This run uses the ASAP7 PDK with modified .lib files. The gates' delay, capacitance and power values were changed, so the results differ from those of the original ASAP7. The other PDK files (.lef, .gds, wire RC) are unchanged.

$ cat src/rtl/sc_pointctrl_fsm.sv
`default_nettype none
// +----------------------------------------------------------------------------+
// | Module      : sc_pointctrl_fsm                                             |
// | Description : Player-car lateral controller. Turns the start/left/right   |
// |               buttons and the bottom-side collision comparator into the   |
// |               shift/clear/load strobes of the player-car register, tracks |
// |               the lane index, auto-repeats held moves and freezes the car |
// |               for a timed crash window followed by a reload.              |
// | Option      : SC_POINTCTRL_WRAP_EN - when defined, moves past a road edge |
// |               wrap around to the other edge instead of saturating.        |
// | Ports       : SC_POINTCTRL_CLOCK_50      clock, rising edge               |
// |               SC_POINTCTRL_RESET_InHigh  synchronous reset, active-high    |
// |               *_startButton/leftButton/rightButton_InLow  buttons (low)   |
// |               *_bottomsidecomparator_InLow  collision detect (low)        |
// |               *_clear_OutLow / *_load0_OutLow  1-cycle low strobes        |
// |               *_load1_OutLow             reserved, constant 1             |
// |               *_shiftselection_Out       01 left, 10 right, 11 hold       |
// |               *_position_Out             current lane index               |
// |               *_crash_Out                high while frozen after a crash  |
// | Revision    : 1.0 - initial release                                        |
// +----------------------------------------------------------------------------+
module sc_pointctrl_fsm #(
  parameter int NUM_POS       = 8,
  parameter int START_POS     = 3,
  parameter int HOLD_DELAY    = 12_500_000,
  parameter int REPEAT_PERIOD = 5_000_000,
  parameter int CRASH_CYCLES  = 50_000_000
) (
  input  logic                       SC_POINTCTRL_CLOCK_50,
  input  logic                       SC_POINTCTRL_RESET_InHigh,
  input  logic                       SC_POINTCTRL_startButton_InLow,
  input  logic                       SC_POINTCTRL_leftButton_InLow,
  input  logic                       SC_POINTCTRL_rightButton_InLow,
  input  logic                       SC_POINTCTRL_bottomsidecomparator_InLow,
  output logic                       SC_POINTCTRL_clear_OutLow,
  output logic                       SC_POINTCTRL_load0_OutLow,
  output logic                       SC_POINTCTRL_load1_OutLow,
  output logic [1:0]                 SC_POINTCTRL_shiftselection_Out,
  output logic [$clog2(NUM_POS)-1:0] SC_POINTCTRL_position_Out,
  output logic                       SC_POINTCTRL_crash_Out
);

  localparam int POS_W   = $clog2(NUM_POS);
  localparam int MAX_A   = (HOLD_DELAY > REPEAT_PERIOD) ? HOLD_DELAY : REPEAT_PERIOD;
  localparam int MAX_CNT = (MAX_A > CRASH_CYCLES) ? MAX_A : CRASH_CYCLES;
  localparam int CNT_W   = (MAX_CNT > 1) ? $clog2(MAX_CNT) : 1;

  localparam logic [POS_W-1:0] POS_START  = POS_W'(START_POS);
  localparam logic [POS_W-1:0] POS_LAST   = POS_W'(NUM_POS - 1);
  localparam logic [POS_W-1:0] POS_ONE    = POS_W'(1);
  localparam logic [CNT_W-1:0] CNT_HOLD   = CNT_W'(HOLD_DELAY - 1);
  localparam logic [CNT_W-1:0] CNT_REPEAT = CNT_W'(REPEAT_PERIOD - 1);
  localparam logic [CNT_W-1:0] CNT_CRASH  = CNT_W'(CRASH_CYCLES - 1);
  localparam logic [CNT_W-1:0] CNT_ONE    = CNT_W'(1);

  localparam logic [1:0] SHIFT_LEFT  = 2'b01;
  localparam logic [1:0] SHIFT_RIGHT = 2'b10;
  localparam logic [1:0] SHIFT_HOLD  = 2'b11;

  localparam logic DIR_LEFT  = 1'b0;
  localparam logic DIR_RIGHT = 1'b1;

  typedef enum logic [3:0] {
    ST_RESET   = 4'd0,
    ST_START   = 4'd1,
    ST_CHECK   = 4'd2,
    ST_INIT    = 4'd3,
    ST_LEFT    = 4'd4,
    ST_RIGHT   = 4'd5,
    ST_HOLD    = 4'd6,
    ST_RELEASE = 4'd7,
    ST_CRASH   = 4'd8,
    ST_RECOVER = 4'd9
  } state_t;

  state_t           state;
  logic [POS_W-1:0] pos;
  logic [CNT_W-1:0] cnt;
  logic             dir;
  logic             clear_n;
  logic             load0_n;
  logic [1:0]       shift_sel;
  logic             crash;

  // Active-high views of the active-low inputs.
  logic collide;
  logic start_pressed;
  logic left_pressed;
  logic right_pressed;
  logic dir_pressed;

  assign collide       = ~SC_POINTCTRL_bottomsidecomparator_InLow;
  assign start_pressed = ~SC_POINTCTRL_startButton_InLow;
  assign left_pressed  = ~SC_POINTCTRL_leftButton_InLow;
  assign right_pressed = ~SC_POINTCTRL_rightButton_InLow;
  assign dir_pressed   = (dir == DIR_LEFT) ? left_pressed : right_pressed;

  // Target lane and strobe for a move in each direction. At the edge the
  // car either stays put with no strobe, or wraps and the downstream
  // register rotates with the same strobe as a normal move.
  logic [POS_W-1:0] pos_left;
  logic [POS_W-1:0] pos_right;
  logic [1:0]       shift_left;
  logic [1:0]       shift_right;

`ifdef SC_POINTCTRL_WRAP_EN
  assign pos_left    = (pos == '0) ? POS_LAST : (pos - POS_ONE);
  assign pos_right   = (pos == POS_LAST) ? '0 : (pos + POS_ONE);
  assign shift_left  = SHIFT_LEFT;
  assign shift_right = SHIFT_RIGHT;
`else
  assign pos_left    = (pos == '0) ? pos : (pos - POS_ONE);
  assign pos_right   = (pos == POS_LAST) ? pos : (pos + POS_ONE);
  assign shift_left  = (pos == '0) ? SHIFT_HOLD : SHIFT_LEFT;
  assign shift_right = (pos == POS_LAST) ? SHIFT_HOLD : SHIFT_RIGHT;
`endif

  // Outputs are registered alongside the state: each branch sets the
  // strobe values belonging to the state being entered, and the idle
  // values written first cover every state without a strobe. The lane and
  // the counter are loaded on the same edge that enters the move state, so
  // the move state itself already counts down one cycle of the delay.
  always_ff @(posedge SC_POINTCTRL_CLOCK_50) begin
    if (SC_POINTCTRL_RESET_InHigh) begin
      state     <= ST_RESET;
      pos       <= POS_START;
      cnt       <= '0;
      dir       <= DIR_LEFT;
      clear_n   <= 1'b1;
      load0_n   <= 1'b1;
      shift_sel <= SHIFT_HOLD;
      crash     <= 1'b0;
    end else begin
      clear_n   <= 1'b1;
      load0_n   <= 1'b1;
      shift_sel <= SHIFT_HOLD;
      crash     <= 1'b0;
      case (state)
        ST_RESET: state <= ST_START;
        ST_START: state <= ST_CHECK;
        ST_CHECK: begin
          if (collide) begin
            state <= ST_CRASH;
            cnt   <= CNT_CRASH;
            crash <= 1'b1;
          end else if (start_pressed) begin
            state   <= ST_INIT;
            pos     <= POS_START;
            clear_n <= 1'b0;
          end else if (left_pressed && !right_pressed) begin
            state     <= ST_LEFT;
            dir       <= DIR_LEFT;
            pos       <= pos_left;
            shift_sel <= shift_left;
            cnt       <= CNT_HOLD;
          end else if (right_pressed && !left_pressed) begin
            state     <= ST_RIGHT;
            dir       <= DIR_RIGHT;
            pos       <= pos_right;
            shift_sel <= shift_right;
            cnt       <= CNT_HOLD;
          end
        end
        ST_INIT: state <= ST_RELEASE;
        ST_LEFT, ST_RIGHT: begin
          state <= ST_HOLD;
          // Guard keeps a one-cycle delay from underflowing the counter.
          if (cnt != '0) cnt <= cnt - CNT_ONE;
        end
        ST_HOLD: begin
          if (collide) begin
            state <= ST_CRASH;
            cnt   <= CNT_CRASH;
            crash <= 1'b1;
          end else if (!dir_pressed) begin
            state <= ST_CHECK;
          end else if (cnt == '0) begin
            cnt <= CNT_REPEAT;
            if (dir == DIR_LEFT) begin
              state     <= ST_LEFT;
              pos       <= pos_left;
              shift_sel <= shift_left;
            end else begin
              state     <= ST_RIGHT;
              pos       <= pos_right;
              shift_sel <= shift_right;
            end
          end else begin
            cnt <= cnt - CNT_ONE;
          end
        end
        ST_RELEASE: begin
          if (collide) begin
            state <= ST_CRASH;
            cnt   <= CNT_CRASH;
            crash <= 1'b1;
          end else if (!start_pressed && !left_pressed && !right_pressed) begin
            state <= ST_CHECK;
          end
        end
        ST_CRASH: begin
          if (cnt == '0) begin
            state   <= ST_RECOVER;
            pos     <= POS_START;
            load0_n <= 1'b0;
          end else begin
            cnt   <= cnt - CNT_ONE;
            crash <= 1'b1;
          end
        end
        // Recovery always passes through RELEASE so a button still held
        // from before the crash cannot move the car.
        ST_RECOVER: state <= ST_RELEASE;
        default:    state <= ST_CHECK;
      endcase
    end
  end

  assign SC_POINTCTRL_clear_OutLow       = clear_n;
  assign SC_POINTCTRL_load0_OutLow       = load0_n;
  assign SC_POINTCTRL_load1_OutLow       = 1'b1;
  assign SC_POINTCTRL_shiftselection_Out = shift_sel;
  assign SC_POINTCTRL_position_Out       = pos;
  assign SC_POINTCTRL_crash_Out          = crash;

endmodule
`default_nettype wire

$ cat config.mk
export PLATFORM = asap7
export DESIGN_NAME = sc_pointctrl_fsm
export DESIGN_NICKNAME = d
export VERILOG_FILES = /design/src/rtl/sc_pointctrl_fsm.sv
export SDC_FILE = /design/constraint.sdc
export NUM_CORES = 1
export LEC_CHECK = 0
export ABC_AREA = 1
export BC_NLDM_LIB_FILES = /design/modified/asap7sc7p5t_AO_RVT_FF_nldm_211120.lib /design/modified/asap7sc7p5t_INVBUF_RVT_FF_nldm_220122.lib /design/modified/asap7sc7p5t_OA_RVT_FF_nldm_211120.lib /design/modified/asap7sc7p5t_SIMPLE_RVT_FF_nldm_211120.lib /design/modified/asap7sc7p5t_SEQ_RVT_FF_nldm_220123.lib
export BUFFER_PORTS_ARGS = -buffer_cell BUFx2_ASAP7_75t_R
export CAP_MARGIN = 20
export CORE_ASPECT_RATIO = 1.5
export CORE_MARGIN = 1.5
export CORE_UTILIZATION = 58
export CORNER = BC
export DETAILED_ROUTE_END_ITERATION = 8
export PLACE_DENSITY = 0.75
export SYNTH_ARGS = -nofsm -noshare
export SYNTH_HDL_FRONTEND = slang
export SYNTH_SLANG_ARGS = --single-unit
export TNS_END_PERCENT = 5
$ cat constraint.sdc
# times in ps, capacitances in fF
create_clock -name SC_POINTCTRL_CLOCK_50 -period 840 [get_ports SC_POINTCTRL_CLOCK_50]
set_input_delay 126 -clock SC_POINTCTRL_CLOCK_50 [delete_from_list [all_inputs] [get_ports SC_POINTCTRL_CLOCK_50]]
set_output_delay 126 -clock SC_POINTCTRL_CLOCK_50 [all_outputs]
set_load 0.5 [all_outputs]
$ cat asap7_excerpts/config.mk
# Excerpt of asap7/config.mk
# A value set with ?= is a default, which the design's own settings replace.
export DONT_USE_CELLS          = *x1p*_ASAP7* *xp*_ASAP7*
export DONT_USE_CELLS          += SDF* ICG*
export PLACE_DENSITY ?= 0.60
export MIN_ROUTING_LAYER       ?= M2
export MIN_CLK_ROUTING_LAYER   ?= M4
export MAX_ROUTING_LAYER       ?= M7
$ cat asap7_excerpts/tech.lef
# Excerpt of asap7/lef/asap7_tech_1x_201209.lef
LAYER M1
  TYPE ROUTING ;
  DIRECTION VERTICAL ;
  PITCH 0.036 ;
  WIDTH 0.018 ;
END M1
LAYER M2
  TYPE ROUTING ;
  DIRECTION HORIZONTAL ;
  WIDTH 0.018 ;
  PITCH 0.045 0.036 ;
END M2
LAYER M3
  TYPE ROUTING ;
  DIRECTION VERTICAL ;
  PITCH 0.036 ;
  WIDTH 0.018 ;
END M3
LAYER M4
  TYPE ROUTING ;
  DIRECTION HORIZONTAL ;
  PITCH 0.048 ;
  WIDTH 0.024 ;
END M4
LAYER M5
  TYPE ROUTING ;
  DIRECTION VERTICAL ;
  PITCH 0.048 ;
  WIDTH 0.024 ;
END M5
LAYER M6
  TYPE ROUTING ;
  DIRECTION HORIZONTAL ;
  PITCH 0.064 ;
  WIDTH 0.032 ;
END M6
LAYER M7
  TYPE ROUTING ;
  DIRECTION VERTICAL ;
  PITCH 0.064 ;
  WIDTH 0.032 ;
  TYPE ROUTING ;
  DIRECTION VERTICAL ;
END M7
# Excerpt of asap7/lef/asap7sc7p5t_28_R_1x_220121a.lef
SITE asap7sc7p5t
  CLASS CORE ;
  SIZE 0.054 BY 0.270 ;
END asap7sc7p5t
$ cat asap7_excerpts/setRC.tcl
# Excerpt of asap7/setRC.tcl
# kohm/um and fF/um, for estimates until the routed wires are extracted.
set_layer_rc -layer M2 -resistance 4.62311E-02 -capacitance 1.84542E-01
set_layer_rc -layer M3 -resistance 3.63251E-02 -capacitance 1.53955E-01
set_layer_rc -layer M4 -resistance 2.03083E-02 -capacitance 1.89434E-01
set_layer_rc -layer M5 -resistance 1.93005E-02 -capacitance 1.71593E-01
set_layer_rc -layer M6 -resistance 1.18619E-02 -capacitance 1.76146E-01
set_layer_rc -layer M7 -resistance 1.25311E-02 -capacitance 1.47030E-01
set_wire_rc -signal -resistance 3.23151E-02 -capacitance 1.73323E-01
set_wire_rc -clock -resistance 5.13971E-02 -capacitance 1.44549E-01
$ cat asap7_excerpts/modified/cells.lib
/* modified .lib: these are not the original PDK's values */
/* An excerpt, not the whole library; the values are the modified ones that the flow read. Cells:
   for some kinds of gate, the type with the most instances after synthesis of the first run. Some
   cells of the worst setup path after layout of the first run are included. Some of that path's
   arcs have their delay table, with only the index points near the path's slews and loads. Of an
   arc's conditions, only those that set its delay on the path are kept. Further tables are
   examples, with their first few index points only. Units and nominal conditions, the same in each
   file, are given once. Other cells, attributes and tables are omitted. */
/* /design/modified/asap7sc7p5t_AO_RVT_FF_nldm_211120.lib (modified) */
library (asap7sc7p5t_AO_RVT_FF_nldm_211120) {
  delay_model : table_lookup;
  capacitive_load_unit (1,ff);
  leakage_power_unit : "1pW";
  time_unit : "1ps";
  voltage_unit : "1V";
  nom_voltage : 0.77;
  lu_table_template (delay_template_7x7_x1) {
    variable_1 : input_net_transition;
    variable_2 : total_output_net_capacitance;
  }
  power_lut_template (power_template_7x7_x1) {
    variable_1 : input_transition_time;
    variable_2 : total_output_net_capacitance;
  }
  cell (AO21x1_ASAP7_75t_R) {
    area : 0.08748;
    leakage_power () {
      value : 66.4322;
    }
    pin (Y) {
      direction : output;
      function : "(A1 * A2) + (B)";
      internal_power () {
        related_pin : "B";
        when : "(!A1 * !A2)";
        rise_power (power_template_7x7_x1) {
          index_1 ("5, 10, 20");
          index_2 ("0.72, 1.44, 2.88");
          values ( \
            "0.0834572, 0.0873834, 0.0907883", \
            "0.0794499, 0.0826807, 0.0862049", \
            "0.0771036, 0.0800322, 0.083754" \
          );
        }
      }
    }
    pin (A1) {
      direction : input;
      capacitance : 0.626208;
    }
    pin (A2) {
      direction : input;
      capacitance : 0.640515;
    }
    pin (B) {
      direction : input;
      capacitance : 0.640808;
    }
  }
  cell (AOI21x1_ASAP7_75t_R) {
    area : 0.11664;
    pin (Y) {
      direction : output;
      function : "(!A1 * !B) + (!A2 * !B)";
      timing () {
        related_pin : "A2";
        timing_sense : negative_unate;
        timing_type : combinational;
        cell_rise (delay_template_7x7_x1) {
          index_1 ("20, 40, 80");
          index_2 ("0.36, 0.72");
          values ( \
            "12.2134, 13.7599", \
            "15.2794, 17.143", \
            "19.7805, 22.103" \
          );
        }
      }
    }
    pin (A1) {
      direction : input;
      capacitance : 1.25219;
    }
    pin (A2) {
      direction : input;
      capacitance : 1.10067;
    }
    pin (B) {
      direction : input;
      capacitance : 1.25404;
    }
  }
}
/* /design/modified/asap7sc7p5t_INVBUF_RVT_FF_nldm_220122.lib (modified) */
library (asap7sc7p5t_INVBUF_RVT_FF_nldm_211120) {
  lu_table_template (delay_template_7x7_x1) {
    variable_1 : input_net_transition;
    variable_2 : total_output_net_capacitance;
  }
  cell (BUFx2_ASAP7_75t_R) {
    area : 0.0729;
    leakage_power () {
      value : 79.1505;
    }
    pin (Y) {
      direction : output;
      function : "A";
      timing () {
        related_pin : "A";
        timing_sense : positive_unate;
        timing_type : combinational;
        cell_rise (delay_template_7x7_x1) {
          index_1 ("5, 10");
          index_2 ("1.44, 2.88");
          values ( \
            "13.988, 16.5089", \
            "15.6688, 18.1833" \
          );
        }
      }
    }
    pin (A) {
      direction : input;
      capacitance : 0.398159;
    }
  }
  cell (INVx1_ASAP7_75t_R) {
    area : 0.04374;
    leakage_power () {
      value : 17.6127;
    }
    pin (Y) {
      direction : output;
      function : "!A";
      timing () {
        related_pin : "A";
        timing_sense : negative_unate;
        timing_type : combinational;
        cell_fall (delay_template_7x7_x1) {
          index_1 ("20, 40, 80");
          index_2 ("2.88, 5.76, 11.52");
          values ( \
            "16.6563, 24.6491, 39.9451", \
            "21.6854, 31.6099, 47.452", \
            "27.8644, 41.3272, 61.5206" \
          );
        }
      }
    }
    pin (A) {
      direction : input;
      capacitance : 0.471764;
    }
  }
}
/* /design/modified/asap7sc7p5t_OA_RVT_FF_nldm_211120.lib (modified) */
library (asap7sc7p5t_OA_RVT_FF_nldm_211120) {
  lu_table_template (delay_template_7x7_x1) {
    variable_1 : input_net_transition;
    variable_2 : total_output_net_capacitance;
  }
  cell (OAI21x1_ASAP7_75t_R) {
    area : 0.11664;
    leakage_power () {
      value : 45.7873;
    }
    pin (Y) {
      direction : output;
      function : "(!A1 * !A2) + (!B)";
      timing () {
        related_pin : "B";
        timing_sense : negative_unate;
        timing_type : combinational;
        when : "(!A1 * A2)";
        cell_rise (delay_template_7x7_x1) {
          index_1 ("20, 40");
          index_2 ("1.44, 2.88");
          values ( \
            "10.9588, 14.2958", \
            "14.499, 19.0509" \
          );
        }
      }
    }
    pin (A1) {
      direction : input;
      capacitance : 1.0905;
    }
    pin (A2) {
      direction : input;
      capacitance : 0.94945;
    }
    pin (B) {
      direction : input;
      capacitance : 1.21342;
    }
  }
}
/* /design/modified/asap7sc7p5t_SIMPLE_RVT_FF_nldm_211120.lib (modified) */
library (asap7sc7p5t_SIMPLE_RVT_FF_nldm_250407) {
  lu_table_template (delay_template_7x7) {
    variable_1 : input_net_transition;
    variable_2 : total_output_net_capacitance;
  }
  power_lut_template (power_template_7x7) {
    variable_1 : input_transition_time;
    variable_2 : total_output_net_capacitance;
  }
  cell (AND2x2_ASAP7_75t_R) {
    area : 0.08748;
    cell_leakage_power : 85.9061;
    leakage_power () {
      value : 85.9061;
    }
    pin (Y) {
      direction : output;
      function : "(A * B)";
      timing () {
        related_pin : "A";
        timing_sense : positive_unate;
        timing_type : combinational;
        cell_rise (delay_template_7x7) {
          index_1 ("5, 10");
          index_2 ("1.44, 2.88, 5.76");
          values ( \
            "23.1625, 27.1286, 33.9702", \
            "24.7085, 28.6708, 35.5034" \
          );
        }
      }
    }
    pin (A) {
      direction : input;
      capacitance : 0.401524;
    }
    pin (B) {
      direction : input;
      capacitance : 0.409678;
    }
  }
  cell (NAND2x1_ASAP7_75t_R) {
    area : 0.08748;
    cell_leakage_power : 41.623;
    leakage_power () {
      value : 41.623;
    }
    pin (Y) {
      direction : output;
      function : "(!A) + (!B)";
      internal_power () {
        related_pin : "B";
        rise_power (power_template_7x7) {
          index_1 ("5, 10, 20");
          index_2 ("0.72, 1.44");
          values ( \
            "0.178704, 0.195382", \
            "0.162989, 0.177458", \
            "0.157433, 0.166089" \
          );
        }
      }
    }
    pin (A) {
      direction : input;
      capacitance : 0.830815;
    }
    pin (B) {
      direction : input;
      capacitance : 0.832023;
    }
  }
  cell (NAND2x2_ASAP7_75t_R) {
    area : 0.1458;
    pin (Y) {
      direction : output;
      function : "(!A) + (!B)";
      timing () {
        related_pin : "B";
        timing_sense : negative_unate;
        timing_type : combinational;
        cell_rise (delay_template_7x7) {
          index_1 ("20, 40, 80");
          index_2 ("1.44, 2.88, 5.76, 11.52, 23.04, 46.08");
          values ( \
            "15.1537, 19.3176, 25.9528, 37.5927, 60.5159, 106.016", \
            "20.0713, 25.4835, 34.193, 47.8357, 70.8701, 116.458", \
            "27.4257, 34.5655, 46.0011, 63.9293, 91.4116, 137.549" \
          );
        }
      }
    }
    pin (A) {
      direction : input;
      capacitance : 1.6163;
    }
    pin (B) {
      direction : input;
      capacitance : 1.71076;
    }
  }
  cell (NOR2x1_ASAP7_75t_R) {
    area : 0.08748;
    cell_leakage_power : 21.5603;
    leakage_power () {
      value : 21.5603;
    }
    pin (Y) {
      direction : output;
      function : "(!A * !B)";
    }
    pin (A) {
      direction : input;
      capacitance : 0.849763;
    }
    pin (B) {
      direction : input;
      capacitance : 0.861268;
    }
  }
  cell (NOR2x2_ASAP7_75t_R) {
    area : 0.1458;
    pin (Y) {
      direction : output;
      function : "(!A * !B)";
      timing () {
        related_pin : "A";
        timing_sense : negative_unate;
        timing_type : combinational;
        cell_fall (delay_template_7x7) {
          index_1 ("20, 40");
          index_2 ("5.76, 11.52");
          values ( \
            "31.5804, 44.4041", \
            "40.8169, 56.0824" \
          );
        }
      }
    }
    pin (A) {
      direction : input;
      capacitance : 1.64448;
    }
    pin (B) {
      direction : input;
      capacitance : 1.73673;
    }
  }
  cell (OR2x2_ASAP7_75t_R) {
    area : 0.08748;
    cell_leakage_power : 46.9916;
    leakage_power () {
      value : 46.9916;
    }
    pin (Y) {
      direction : output;
      function : "(A) + (B)";
      timing () {
        related_pin : "A";
        timing_sense : positive_unate;
        timing_type : combinational;
        cell_rise (delay_template_7x7) {
          index_1 ("5, 10, 20");
          index_2 ("1.44, 2.88, 5.76");
          values ( \
            "16.9976, 19.8004, 24.7414", \
            "18.8548, 21.6504, 26.6005", \
            "22.3552, 25.1507, 30.0877" \
          );
        }
      }
    }
    pin (A) {
      direction : input;
      capacitance : 0.378919;
    }
    pin (B) {
      direction : input;
      capacitance : 0.377548;
    }
  }
  cell (TIEHIx1_ASAP7_75t_R) {
    area : 0.04374;
    cell_leakage_power : 0.397829;
    leakage_power () {
      value : 0.397829;
    }
    pin (H) {
      direction : output;
      function : "1";
    }
  }
  cell (XOR2x2_ASAP7_75t_R) {
    area : 0.16038;
    cell_leakage_power : 149.834;
    leakage_power () {
      value : 149.834;
    }
    pin (Y) {
      direction : output;
      function : "(A * !B) + (!A * B)";
      timing () {
        related_pin : "A";
        timing_sense : non_unate;
        timing_type : combinational;
        cell_rise (delay_template_7x7) {
          index_1 ("5, 10, 20");
          index_2 ("1.44, 2.88");
          values ( \
            "36.3799, 40.4514", \
            "38.6908, 42.7688", \
            "42.7098, 46.7912" \
          );
        }
      }
    }
    pin (A) {
      direction : input;
      capacitance : 0.707036;
    }
    pin (B) {
      direction : input;
      capacitance : 0.768035;
    }
  }
}
/* /design/modified/asap7sc7p5t_SEQ_RVT_FF_nldm_220123.lib (modified) */
library (asap7sc7p5t_SEQ_RVT_FF_nldm_220123) {
  lu_table_template (delay_template_7x7) {
    variable_1 : input_net_transition;
    variable_2 : total_output_net_capacitance;
  }
  power_lut_template (passive_power_template_7x1) {
    variable_1 : input_transition_time;
  }
  cell (DFFHQNx1_ASAP7_75t_R) {
    area : 0.2916;
    leakage_power () {
      value : 91.9258;
    }
    pin (QN) {
      direction : output;
      function : "IQN";
      timing () {
        related_pin : "CLK";
        timing_sense : non_unate;
        timing_type : rising_edge;
        cell_rise (delay_template_7x7) {
          index_1 ("10, 20, 40");
          index_2 ("1.44, 2.88, 5.76");
          values ( \
            "45.5708, 52.0052, 62.787", \
            "48.6455, 55.0714, 65.8308", \
            "53.0255, 59.4492, 70.2073" \
          );
        }
      }
    }
    pin (CLK) {
      direction : input;
      capacitance : 0.448929;
      internal_power () {
        when : "(!D * !QN)";
        fall_power (passive_power_template_7x1) {
          index_1 ("5, 10, 20");
          values ( \
            "0.554753, 0.550275, 0.54629" \
          );
        }
      }
    }
    pin (D) {
      direction : input;
      capacitance : 0.534361;
    }
    ff (IQN,IQNN) {
      clocked_on : "CLK";
      next_state : "!D";
    }
  }
}
(results with the modified .lib)
* After elaboration in Yosys (flattened, before gate mapping)
Cells that the tools add are included.
Storage, ports and cells: register bits 39, input bits 6, output and inout bits 9, logic and storage cells 113
Operators by class: add/subtract/negate cells 3, equality and inequality tests 24, multiplexer cells 53, bitwise operators 5, reduce and logical (&&, ||, !) cells 20
Operators by type and width (count):
- 26-bit 2-to-1 mux | 10
- 26-bit one-hot mux with 5 select lines | 1
- 4-bit 2-to-1 mux | 10
- 3-bit 2-to-1 mux | 11
- 4-bit one-hot mux with 7 select lines | 1
- 26-bit logical NOT | 1
- 26-bit nonzero test | 1
- 26-bit by 1-bit subtractor with 26-bit output, second input constant | 1
- 4-bit by 3-bit equality test with 1-bit output, second input constant | 4
- 2-bit 2-to-1 mux | 8
- 2-bit != test, second input constant | 8
- 7-bit AND reduction | 2
- 4-bit != test, second input constant | 3
- 1-bit 2-to-1 mux | 9
- 3-bit != test, second input constant | 3
- 3-bit one-hot mux with 3 select lines | 1
- 4-bit by 2-bit equality test with 1-bit output, second input constant | 2
- 4-bit equality test, second input constant | 2
- 4-bit AND reduction | 2
- 2-bit OR reduction | 3
- 3-bit OR reduction | 2
- 5-bit != test, second input constant | 1
- 1-bit inverter | 5
- 5-bit nonzero test | 1
- 10 further kinds | 13

* Depth between registers and ports, before layout
Gate-level depths: netlist of the first run.
depth in word-level cells 7, gate-level depth with buffers 13, depth with buffers taken out 13

* Worst setup path after synthesis of the first run
No wires, ideal clock.
kind input to register, start input SC_POINTCTRL_bottomsidecomparator_InLow, end register cnt[12], library setup time 16.5 ps, arrival 336.0 ps, data required time 823.5 ps, path slack 487.5 ps, stages 11, buffers on the path 1, path through BUFx2 -> NAND3x1 -> OAI21x1 -> INVx1 -> NAND2x1 -> NOR2x2 -> NAND2x2 -> INVx3 -> NAND2x1 -> INVx3 -> AOI21x1
On the way: word-level cells in the longest chain between the ends 2, elaborated cells between the ends (all ways) 8, classes of those cells eq/ne (4); mux (3); reduce/logical (1)
RTL lines:
- start: declaration | RTL line 34 | input logic SC_POINTCTRL_bottomsidecomparator_InLow,
- 4-bit != test (no source line), or another cell as far along
- 7-bit AND reduction (no source line) or 26-bit one-hot mux with 5 select lines (tied branches)
- end signal: assignment | RTL line 168 | if (cnt != '0) cnt <= cnt - CNT_ONE;
- end signal: assignment | RTL line 189 | cnt <= cnt - CNT_ONE;
- end signal: assignment | RTL line 207 | cnt <= cnt - CNT_ONE;
- end: declaration | RTL line 78 | logic [CNT_W-1:0] cnt;
Several ways; a longest one is shown, not always the timed one. A chain may end at the register's enable or synchronous reset.

* Worst setup path in the final report of the first run
start register state[1], end register cnt[20]
On the way: word-level cells in the longest chain between the ends 4, elaborated cells between the ends (all ways) 16, classes of those cells eq/ne (12); mux (1); reduce/logical (3)
RTL lines:
- start: declaration | RTL line 76 | state_t state;
- start signal: assignment | RTL line 125 | state <= ST_RESET;
- start signal: assignment | RTL line 139 | ST_RESET: state <= ST_START;
- start signal: assignment | RTL line 140 | ST_START: state <= ST_CHECK;
- 4-bit by 3-bit equality test with 1-bit output | RTL line 138 | case (state)
- 2-bit OR reduction | RTL line 138
- 5-bit nonzero test (no source line) or 2-bit != test (tied branches)
- 7-bit AND reduction (no source line)
Several ways; a longest one is shown, not always the timed one.

* The excerpt's cells in the synthesized netlist of the first run
Cells by type:
- NAND2x1 | count 79, total area 6.911 um^2
- INVx1 | count 72, total area 3.149 um^2
- AO21x1 | count 43, total area 3.762 um^2
- DFFHQNx1 | count 39, total area 11.372 um^2
- AOI21x1 | count 36, total area 4.199 um^2
- OAI21x1 | count 32, total area 3.732 um^2
- NOR2x1 | count 17, total area 1.487 um^2
- BUFx2 | count 14, total area 1.021 um^2
- OR2x2 | count 12, total area 1.050 um^2
- XOR2x2 | count 10, total area 1.604 um^2
- NAND2x2 | count 5, total area 0.729 um^2
- NOR2x2 | count 4, total area 0.583 um^2
- AND2x2 | count 4, total area 0.350 um^2
- TIEHIx1 | count 1, total area 0.044 um^2
- other types (18) | count 51, total area 6.196 um^2
- total | count 419, total area 46.189 um^2

* Slew, load and delay along the final worst setup path of the first run
Loads are pin plus wire capacitance. Wire resistance can move a delay away from a plain table lookup.
Start of the path: kind register to register, clock arrival at the launching flip-flop 44.4 ps
Arcs:
- DFFHQNx1 | pins CLK->QN, edges rise->rise, input wire delay 0.0 ps, input transition 17.8 ps, load capacitance 2.71 fF, cell delay 53.6 ps, output arrival 97.9 ps
- INVx2 | pins A->Y, edges rise->fall, input wire delay 0.1 ps, input transition 29.6 ps, load capacitance 5.89 fF, cell delay 18.5 ps, output arrival 116.6 ps
- NAND2x2 | pins B->Y, edges fall->rise, input wire delay 0.9 ps, input transition 25.0 ps, load capacitance 3.27 fF, cell delay 21.7 ps, output arrival 139.1 ps
- INVx1 | pins A->Y, edges rise->fall, input wire delay 0.5 ps, input transition 34.4 ps, load capacitance 3.78 fF, cell delay 23.0 ps, output arrival 162.6 ps
- NAND2x1 | pins B->Y, edges fall->rise, input wire delay 0.3 ps, input transition 31.0 ps, load capacitance 4.75 fF, cell delay 38.3 ps, output arrival 201.2 ps
- NAND2x1 | pins A->Y, edges rise->fall, input wire delay 0.5 ps, input transition 53.3 ps, load capacitance 1.60 fF, cell delay 18.6 ps, output arrival 220.3 ps
- OAI21x1 | pins B->Y, edges fall->rise, input wire delay 0.2 ps, input transition 23.5 ps, load capacitance 1.86 fF, cell delay 12.6 ps, output arrival 233.1 ps
- NOR2x2 | pins A->Y, edges rise->fall, input wire delay 0.2 ps, input transition 26.8 ps, load capacitance 7.53 fF, cell delay 38.5 ps, output arrival 271.8 ps
- NAND2x2 | pins B->Y, edges fall->rise, input wire delay 1.1 ps, input transition 52.2 ps, load capacitance 20.71 fF, cell delay 68.1 ps, output arrival 341.0 ps
- INVx3 | pins A->Y, edges rise->fall, input wire delay 3.0 ps, input transition 116.1 ps, load capacitance 15.43 fF, cell delay 42.0 ps, output arrival 385.9 ps
- NAND2x1 | pins B->Y, edges fall->rise, input wire delay 2.4 ps, input transition 61.7 ps, load capacitance 1.39 fF, cell delay 29.8 ps, output arrival 418.1 ps
- INVx3 | pins A->Y, edges rise->fall, input wire delay 0.1 ps, input transition 33.5 ps, load capacitance 9.44 fF, cell delay 20.1 ps, output arrival 438.2 ps
- AOI21x1 | pins A2->Y, edges fall->rise, input wire delay 1.1 ps, input transition 29.1 ps, load capacitance 0.60 fF, cell delay 14.7 ps, output arrival 454.1 ps
End of the path: arrival 454.1 ps, data required time 871.9 ps, path slack 417.7 ps

(results with the modified .lib)
==> results of run 1 <==
[logic make-up after synthesis]
| group | Yosys count | share of synthesized area (%) |
|---|---|---|
| simple gates | 147 | 31.2 |
| flops | 39 | 24.6 |
| other cells | 1 | 0.0947 |
| buf+inv | 95 | 10.9 |
| compound gates | 125 | 29.1 |
| xor+xnor | 12 | 4.17 |
[worst max-delay path: stages, from the launching register on]
cell	delay, ps
DFFHQNx1	54
INVx2	19
NAND2x2	22
INVx1	23
NAND2x1	38
NAND2x1	19
OAI21x1	13
NOR2x2	39
NAND2x2	68
INVx3	42
NAND2x1	30
INVx3	20
AOI21x1	15
[state kept, by name, indices dropped and copies added, names as in the netlist]
name,count
dir,1
SC_POINTCTRL_position_Out,3
SC_POINTCTRL_shiftselection_Out,2
state,4
SC_POINTCTRL_clear_OutLow,1
SC_POINTCTRL_load0_OutLow,1
cnt,26
SC_POINTCTRL_crash_Out,1
[power groups by stage]
stage	combinational, mW	clock (mW)	sequential, mW
global route	0.332	0.0372	0.110
finish	0.314	0.0346	0.108
detailed placement	0.313	0	0.111
floorplan	0.291	0	0.105
CTS	0.314	0.0351	0.109
global placement	0.310	0	0.110
[final cells by class]
cell class	instances	area, um2
Inverter	77	3.47
Clock buffer	5	0.510
Timing Repair Buffer	13	0.948
Clock inverter	3	0.219
Fill cell	484	29.5
Multi-Input combinational cell	284	29.8
Sequential cell	39	11.4
Tap cell	80	2.33
Tie cell	1	0.0437
[cell usage in the layout, fill, tap and decap left out, drive strengths merged, types with 3 or more instances in the layout]
cell    instances
OR2            12
NOR2           21
AO21           43
OR4             9
AOI21          36
AO22            3
AND2            4
NAND3          10
BUF            18
OR3             5
NAND2          84
OA21            6
DFFHQN         39
INV            80
OAI21          32
XOR2           10
[per-stage QoR]
| stage | utilization (%) | setup slack [ps] |
|---|---|---|
| floorplan | - | 488 |
| global placement | 61.3 | 382 |
| detailed placement | 61.3 | 375 |
| CTS | 62.3 | 421 |
| global route | 62.3 | 394 |
| finish | 62.3 | 418 |
[per-layer routing]
metal	GRT usage, %	vias up
M7	0	-
M4	1.55	19
M6	0	0
M5	1.86	0
M2	12.4	1739
M3	19.0	83
M1	-	1334
[worst max path at each step]
stage | depth (start not counted) | end | start
floorplan | 11 | cnt[12] | SC_POINTCTRL_bottomsidecomparator_InLow
global placement | 12 | cnt[20] | SC_POINTCTRL_rightButton_InLow
detailed placement | 12 | cnt[20] | SC_POINTCTRL_rightButton_InLow
CTS | 10 | cnt[15] | cnt[0]
global route | 11 | cnt[20] | state[0]
finish | 12 | cnt[20] | state[1]
==> metrics, run 1 <==
outcome complete, no violations; cell area power density 9400 nW/um2; largest net degree at the start of global routing 33; post-synth cell types 32; Post-synth top cells NAND2x1 (79), INVx1 (72), AO21x1 (43); Core Rows 40; Worst EP required 872 ps; Die Wd 10.3 um; Worst Path Max Fanout 23; Initial Util 59.1%; Hold WS ~54 ps; total congestion overflow 0; num ports 15; uppermost layer routed M5; Clk Latency, worst-skew pair 44 ps; Syn Area/Cell 0.110 um2; vias in the first global route 3160; drt total wl between 800 and 900 um; Least-Margin Pin Slew 142 ps; root buf cell BUFx4; Clk pwr share 7.6%; design area between 40 and 50 um2; Hold Vio Cnt, Final 0; Reg clk slew, reported paths 18 ps; Seq/Total Area, Yosys 24.6%; drt pass-1 iters 4; Synth Warn # 1; max_cap viols 0; Post-Synthesis Cells 419; M4 WL between 20 and 30 um; Syn-to-layout area delta 5.34%; critical path arrival 454 ps; CP endpoint kind register; PortBufs 13; Synth area leaders DFFHQNx1 (25%), NAND2x1 (15%), AOI21x1 (9.1%); Tcrit/Tclk final 50.3%; M2 wire length 265 um; fraction of layout cells with a size suffix above 1 16.6%; Num CTS Buffers 5; ANT nets after route 0; vias per inst 6.32; placed wire-length estimate 675 um; routability congestion estimate about 0.57; fin crit period between 400 and 500 ps; DR WL/cell between 1.5 and 2 um; Slew HR between 50 and 60%; worst r2r path cells 12; DIE AREA 143 um2; CTS tree built; Nets 427; Die Span Y 13.9 um; number of synthesized register bits 39; Post-CTS Setup Inserts 0; hold endpoint cnt[3]; via count 3175; overall power 457 uW; Max Slew Vio Count 0; P_sw 249 uW; DRT iter0 DRCs 24; final setup skew approximately 2.4 ps; Synth top area share between 20% and 30%; Startpoint Class register; Max Clk Rate 2370 MHz; cell internal pwr around 210 uW; DR WL M3 between 500 and 600 um; final std cells w/o fill 502; Flop pwr share 23.7%; hold path depth 3; gr usage total 7.35%; Core ar. 78.1 um2; DRC 0; final setup vio count 0; most area-hungry cell type in the Yosys netlist DFFHQNx1; placed insts 494; Net Count, Synth 425; Leakage between 15 and 20 nW; sw frac 54.4%; worst hold path startpoint cnt[3]; post_cts resized 0; H-tree depth 2; Post-CTS Hold Fix Bufs 0; worst r2r src state[1]; crit path kind reg -> reg; portion of total power attributed to combinational logic 68.7%; worst hold path class reg -> reg; dpl cell area 47.9 um2; post-synthesis instance area between 40 and 50 um2; async set or reset register ratio after synthesis 0%; clk sink count 39; total negative slack 0 ps; clk buf depth 2; Top FF cell, synth DFFHQNx1; Inserted Diodes 0; Peak VDD IR 2780 uV; RSZ-0062 raised after global routing false; worst r2r dst cnt[20]; first-pass GRT wire length 1390 um; most common cell in the netlist NAND2x1; Worst R2R Setup Slack 418 ps
No activity file was read; power rests on OpenSTA's default activity.
==> run 2: changes to the inputs <==
- clock period: 840 -> 440 ps (I/O delays scaled with it)
(results with the modified .lib)
==> metrics, run 2 (synthesis results as in run 1) <==
Core Rows 40; Tcrit/Tclk final 87.1%; placed wire-length estimate 675 um; routability congestion estimate 0.550; DR WL/cell around 1.6 um; Reg clk slew, reported paths 18 ps; num ports 15; Die Wd 10.3 um; crit path kind reg -> reg; CP endpoint kind register; drt total wl 829 um; largest net degree at the start of global routing 32; GR peak layer M3; Initial Util ~59%; max_cap viols 0; outcome complete, no violations; Num CTS Buffers 5; CTS tree built; Post-CTS Hold Fix Bufs 0; area of the multi-input gates about 30 um2; Peak VDD IR about 4800 uV; total negative slack 0 ps; Worst EP required 471 ps; grt M3 use between 10% and 20%; worst hold path class in -> reg; root buf cell BUFx4; final std cells w/o fill 506; H-tree depth 2; gr usage total 7.21%; Post-CTS Setup Inserts 0; Filler cells around 470; DRC 0; Clk Latency, worst-skew pair 45 ps; Max Clk Rate roughly 2600 MHz; Nets approximately 430; placed insts 498; PortBufs 13; total congestion overflow 0; via count 3249; Max Slew Vio Count 0; cell area power density around 18000 nW/um2; clk buf depth 2; storage element area 11.4 um2; Largest Register cnt; GRT M4 Usage under 10%; Startpoint Class register; fraction of layout cells with a size suffix above 1 17.4%; ANT nets after route 0; Hold Vio Cnt, Final 0; commonest non-fill, non-tap cells in the layout NAND2x1 (79), INVx1 (72), AO21x1 (43); Die Span Y 13.9 um; RSZ-0062 raised after global routing false; critical path arrival 414 ps; post_cts resized 0; Least-Margin Pin Slew roughly 95 ps; final setup vio count 0; Inserted Diodes 0; fin crit period 383 ps; Core ar. 78.1 um2; max reg flops 26; Worst Path Max Fanout 11; final setup skew 2.16 ps; DIE AREA 143 um2; vias in the first global route 3112; Place WS between 50 and 60 ps; Syn-to-layout area delta 6.47%; DRT iter0 DRCs 48; Slew HR 70.4%; drt pass-1 iters 3; vias per inst 6.42; Util after Layout 62.9%; clk sink count 39; commonest non-fill, non-tap cell in the layout NAND2x1; Leakage 19.4 nW; post-route setup slack roughly 57 ps; GR Util M2 12.9%; first-pass GRT wire length 1380 um
## run 2: cell count changes in the layout (fill, tap and decap cells not counted), sizes merged
cell and delta:
BUF +5, INV -1
## run 2: where the power goes
group | internal, mW | switching [mW] | total (mW)
Clock | 0.0364 | 0.0422 | 0.0786
Sequential | 0.164 | 0.0420 | 0.206
Combinational | 0.211 | 0.390 | 0.602
Total | 0.412 | 0.475 | 0.887
## run 2: layer usage
layer  vias to the layer above  wire length, um  share of wire, %
M1                        1342                -                 -
M2                        1799              277                33
M3                          90              504                61
M4                          18               28               3.4
M5                           0               17               2.1
M6                           0                0                 0
M7                           -                0                 0
## run 2: cell type report
class / count / share of cell area [%]
clock buffer: 6 / 1.57
clock inverter: 2 / 0.267
inverter: 77 / 7.06
multi-input combinational: 284 / 60.5
sequential: 39 / 23.1
tap: 80 / 4.74
tie: 1 / 0.0889
timing repair buffer: 17 / 2.64
## run 2: stage by stage
stage          hold slack, ps  instance area (um2)  total power, mW
2_1_floorplan            51.4                 46.2            0.757
3_3_place_gp             54.2                 48.3            0.805
3_5_place_dp             54.1                 48.3            0.810
4_1_cts                  48.4                 49.2            0.888
5_1_grt                  48.3                 49.2            0.929
6_report                 49.1                 49.2            0.887
## run 2: worst max-delay path, stage by stage (launching register included)
cell,delay (ps)
DFFHQNx1,59
NAND2x2,29
NOR2x2,35
NAND2x2,37
NOR2x2,44
NAND3x2,44
NAND2x2,33
INVx3,32
BUFx3,26
OAI21x1,12
AOI21x1,14
## run 2: final timing paths
path              cells past startpoint                      start                            to  slack, ps
setup reg to reg                     10                     cnt[0]                        cnt[1]         57
hold reg to reg                       3                     cnt[3]                        cnt[3]         53
setup / recovery                     10                     cnt[0]                        cnt[1]         57
hold / removal                        3  SC_POINTCTRL_RESET_InHigh  SC_POINTCTRL_position_Out[0]         49
==> run 3: changes to the inputs <==
- CORE_UTILIZATION: 58 -> 50
- PLACE_DENSITY: 0.75 -> 0.66
(results with the modified .lib)
==> metrics, run 3 (synthesis results as in run 1) <==
CP max stage cell DFFHQNx1; Clk Latency, worst-skew pair 46 ps; routability congestion estimate about 0.55; worst r2r path cells 10; Post-CTS Setup Inserts 0; total negative slack 0 ps; Num CTS Buffers 5; final setup vio count 0; Nets 430; most used cell, CP NAND2x2; DRT iter0 DRCs 29; Peak VDD IR 4530 uV; Worst Path Max Fanout 12; Util after Layout 53.9%; DRC 0; crit path kind reg -> reg; post_cts resized 0; area of the multi-input gates 29.8 um2; outcome complete, no violations; Startpoint Class register; crit path launch cnt[0]; Worst EP required ~470 ps; commonest non-fill, non-tap cell in the layout NAND2x1; Place WS 66.5 ps; worst hold path class in -> reg; Slew HR 69.0%; via count 3196; worst r2r dst cnt[3]; cell area power density 17900 nW/um2; Hold WS 50.0 ps; vias in the first global route 3120; Critical Path, Cell by Cell NAND2x2 > NOR2x2 > NAND2x2 > NOR2x2 > NAND3x2 > NAND2x2 > INVx3 > BUFx3 > OAI21x1 > AOI21x1; Worst R2R Setup Slack 62 ps; max_cap viols 0; ANT nets after route 0; total congestion overflow 0; CP delay by family, top simple AND/OR/NAND/NOR gates; Largest Register cnt; vias per inst 6.27; Post-CTS Hold Fix Bufs 0; storage element area 11.4 um2; root buf cell BUFx4; commonest non-fill, non-tap cells in the layout NAND2x1 (79), INVx1 (72), AO21x1 (43); DIE AREA 160 um2; Filler cells between 500 and 600; PortBufs 13; Hold Vio Cnt, Final 0; Max Slew Vio Count 0; Critical Path Max Stage Delay 58 ps; H-tree depth 2; drt total wl 862 um; Die Wd 10.8 um; Tcrit/Tclk final approximately 86%; final setup skew 3.20 ps; Least-Margin Pin Slew 99.1 ps; CTS tree built; hold path depth 3; WP depth 10; clk sink count 39; DR WL/cell 1.69 um; termination of the worst setup path cnt[3]; Core ar. 90.9 um2; worst r2r src cnt[0]; num ports 15; Syn-to-layout area delta 6.09%; Leakage 19.0 nW; clk buf depth 2; post-route setup slack 61.6 ps; Max Clk Rate around 2600 MHz; Core Rows 43; CP endpoint kind register; Initial Util 50.8%; Worst Path Buf+Inv 2; drt pass-1 iters 2; max reg flops 26; Die Span Y 14.8 um; fin crit period about 380 ps; RSZ-0062 raised after global routing false; fraction of layout cells with a size suffix above 1 17.0%; critical path arrival 410 ps; first-pass GRT wire length 1420 um; Inserted Diodes 0; Reg clk slew, reported paths 18 ps; gr usage total 6.87%; largest net degree at the start of global routing 32; placed wire-length estimate 700 um
==> run 3: layer usage <==
metal	GRT usage, %	wire length, um	up-vias
M4	1.20	38	19
M3	17.6	522	112
M2	11.9	281	1726
M5	1.92	19	0
M7	0	0	-
M1	-	-	1339
M6	0	0	0
==> run 3: cell type report <==
| cell class | instances | area share, % |
|---|---|---|
| Inverter | 77 | 7.08 |
| Timing Repair Buffer | 16 | 2.47 |
| Multi-Input combinational cell | 284 | 60.7 |
| Tap cell | 86 | 5.12 |
| Sequential cell | 39 | 23.2 |
| Clock inverter | 2 | 0.268 |
| Tie cell | 1 | 0.0893 |
| Clock buffer | 5 | 1.04 |
==> run 3: worst reg2reg max path, delay by kind of cell (launching register included) <==
family	cells	stage delay [ps]
compound gates	2	32
buf+inv	2	50
flops	1	58
simple gates	6	225
==> run 3: power by group <==
group | total [mW] | internal [mW] | switching [mW]
clock network | 0.0646 | 0.0238 | 0.0408
registers | 0.207 | 0.165 | 0.0422
logic | 0.606 | 0.212 | 0.394
==> run 3: worst min-delay path by stage <==
stage	from	to	slack [ps]
final	SC_POINTCTRL_RESET_InHigh	SC_POINTCTRL_position_Out[0]	50
after global routing	SC_POINTCTRL_RESET_InHigh	SC_POINTCTRL_position_Out[0]	51
after CTS	SC_POINTCTRL_RESET_InHigh	SC_POINTCTRL_position_Out[0]	50
after detailed placement	cnt[3]	cnt[3]	55
after global placement	cnt[3]	cnt[3]	53
after floorplan	cnt[3]	cnt[3]	51
==> run 3: stage by stage <==
stage                     power [mW]  instances  instance area (um2)
after detailed placement       0.815        503                 48.4
after global placement         0.811        503                 48.4
after global routing           0.921        510                 49.0
after CTS                      0.880        510                 49.0
final                          0.877        510                 49.0
after floorplan                0.757        419                 46.2
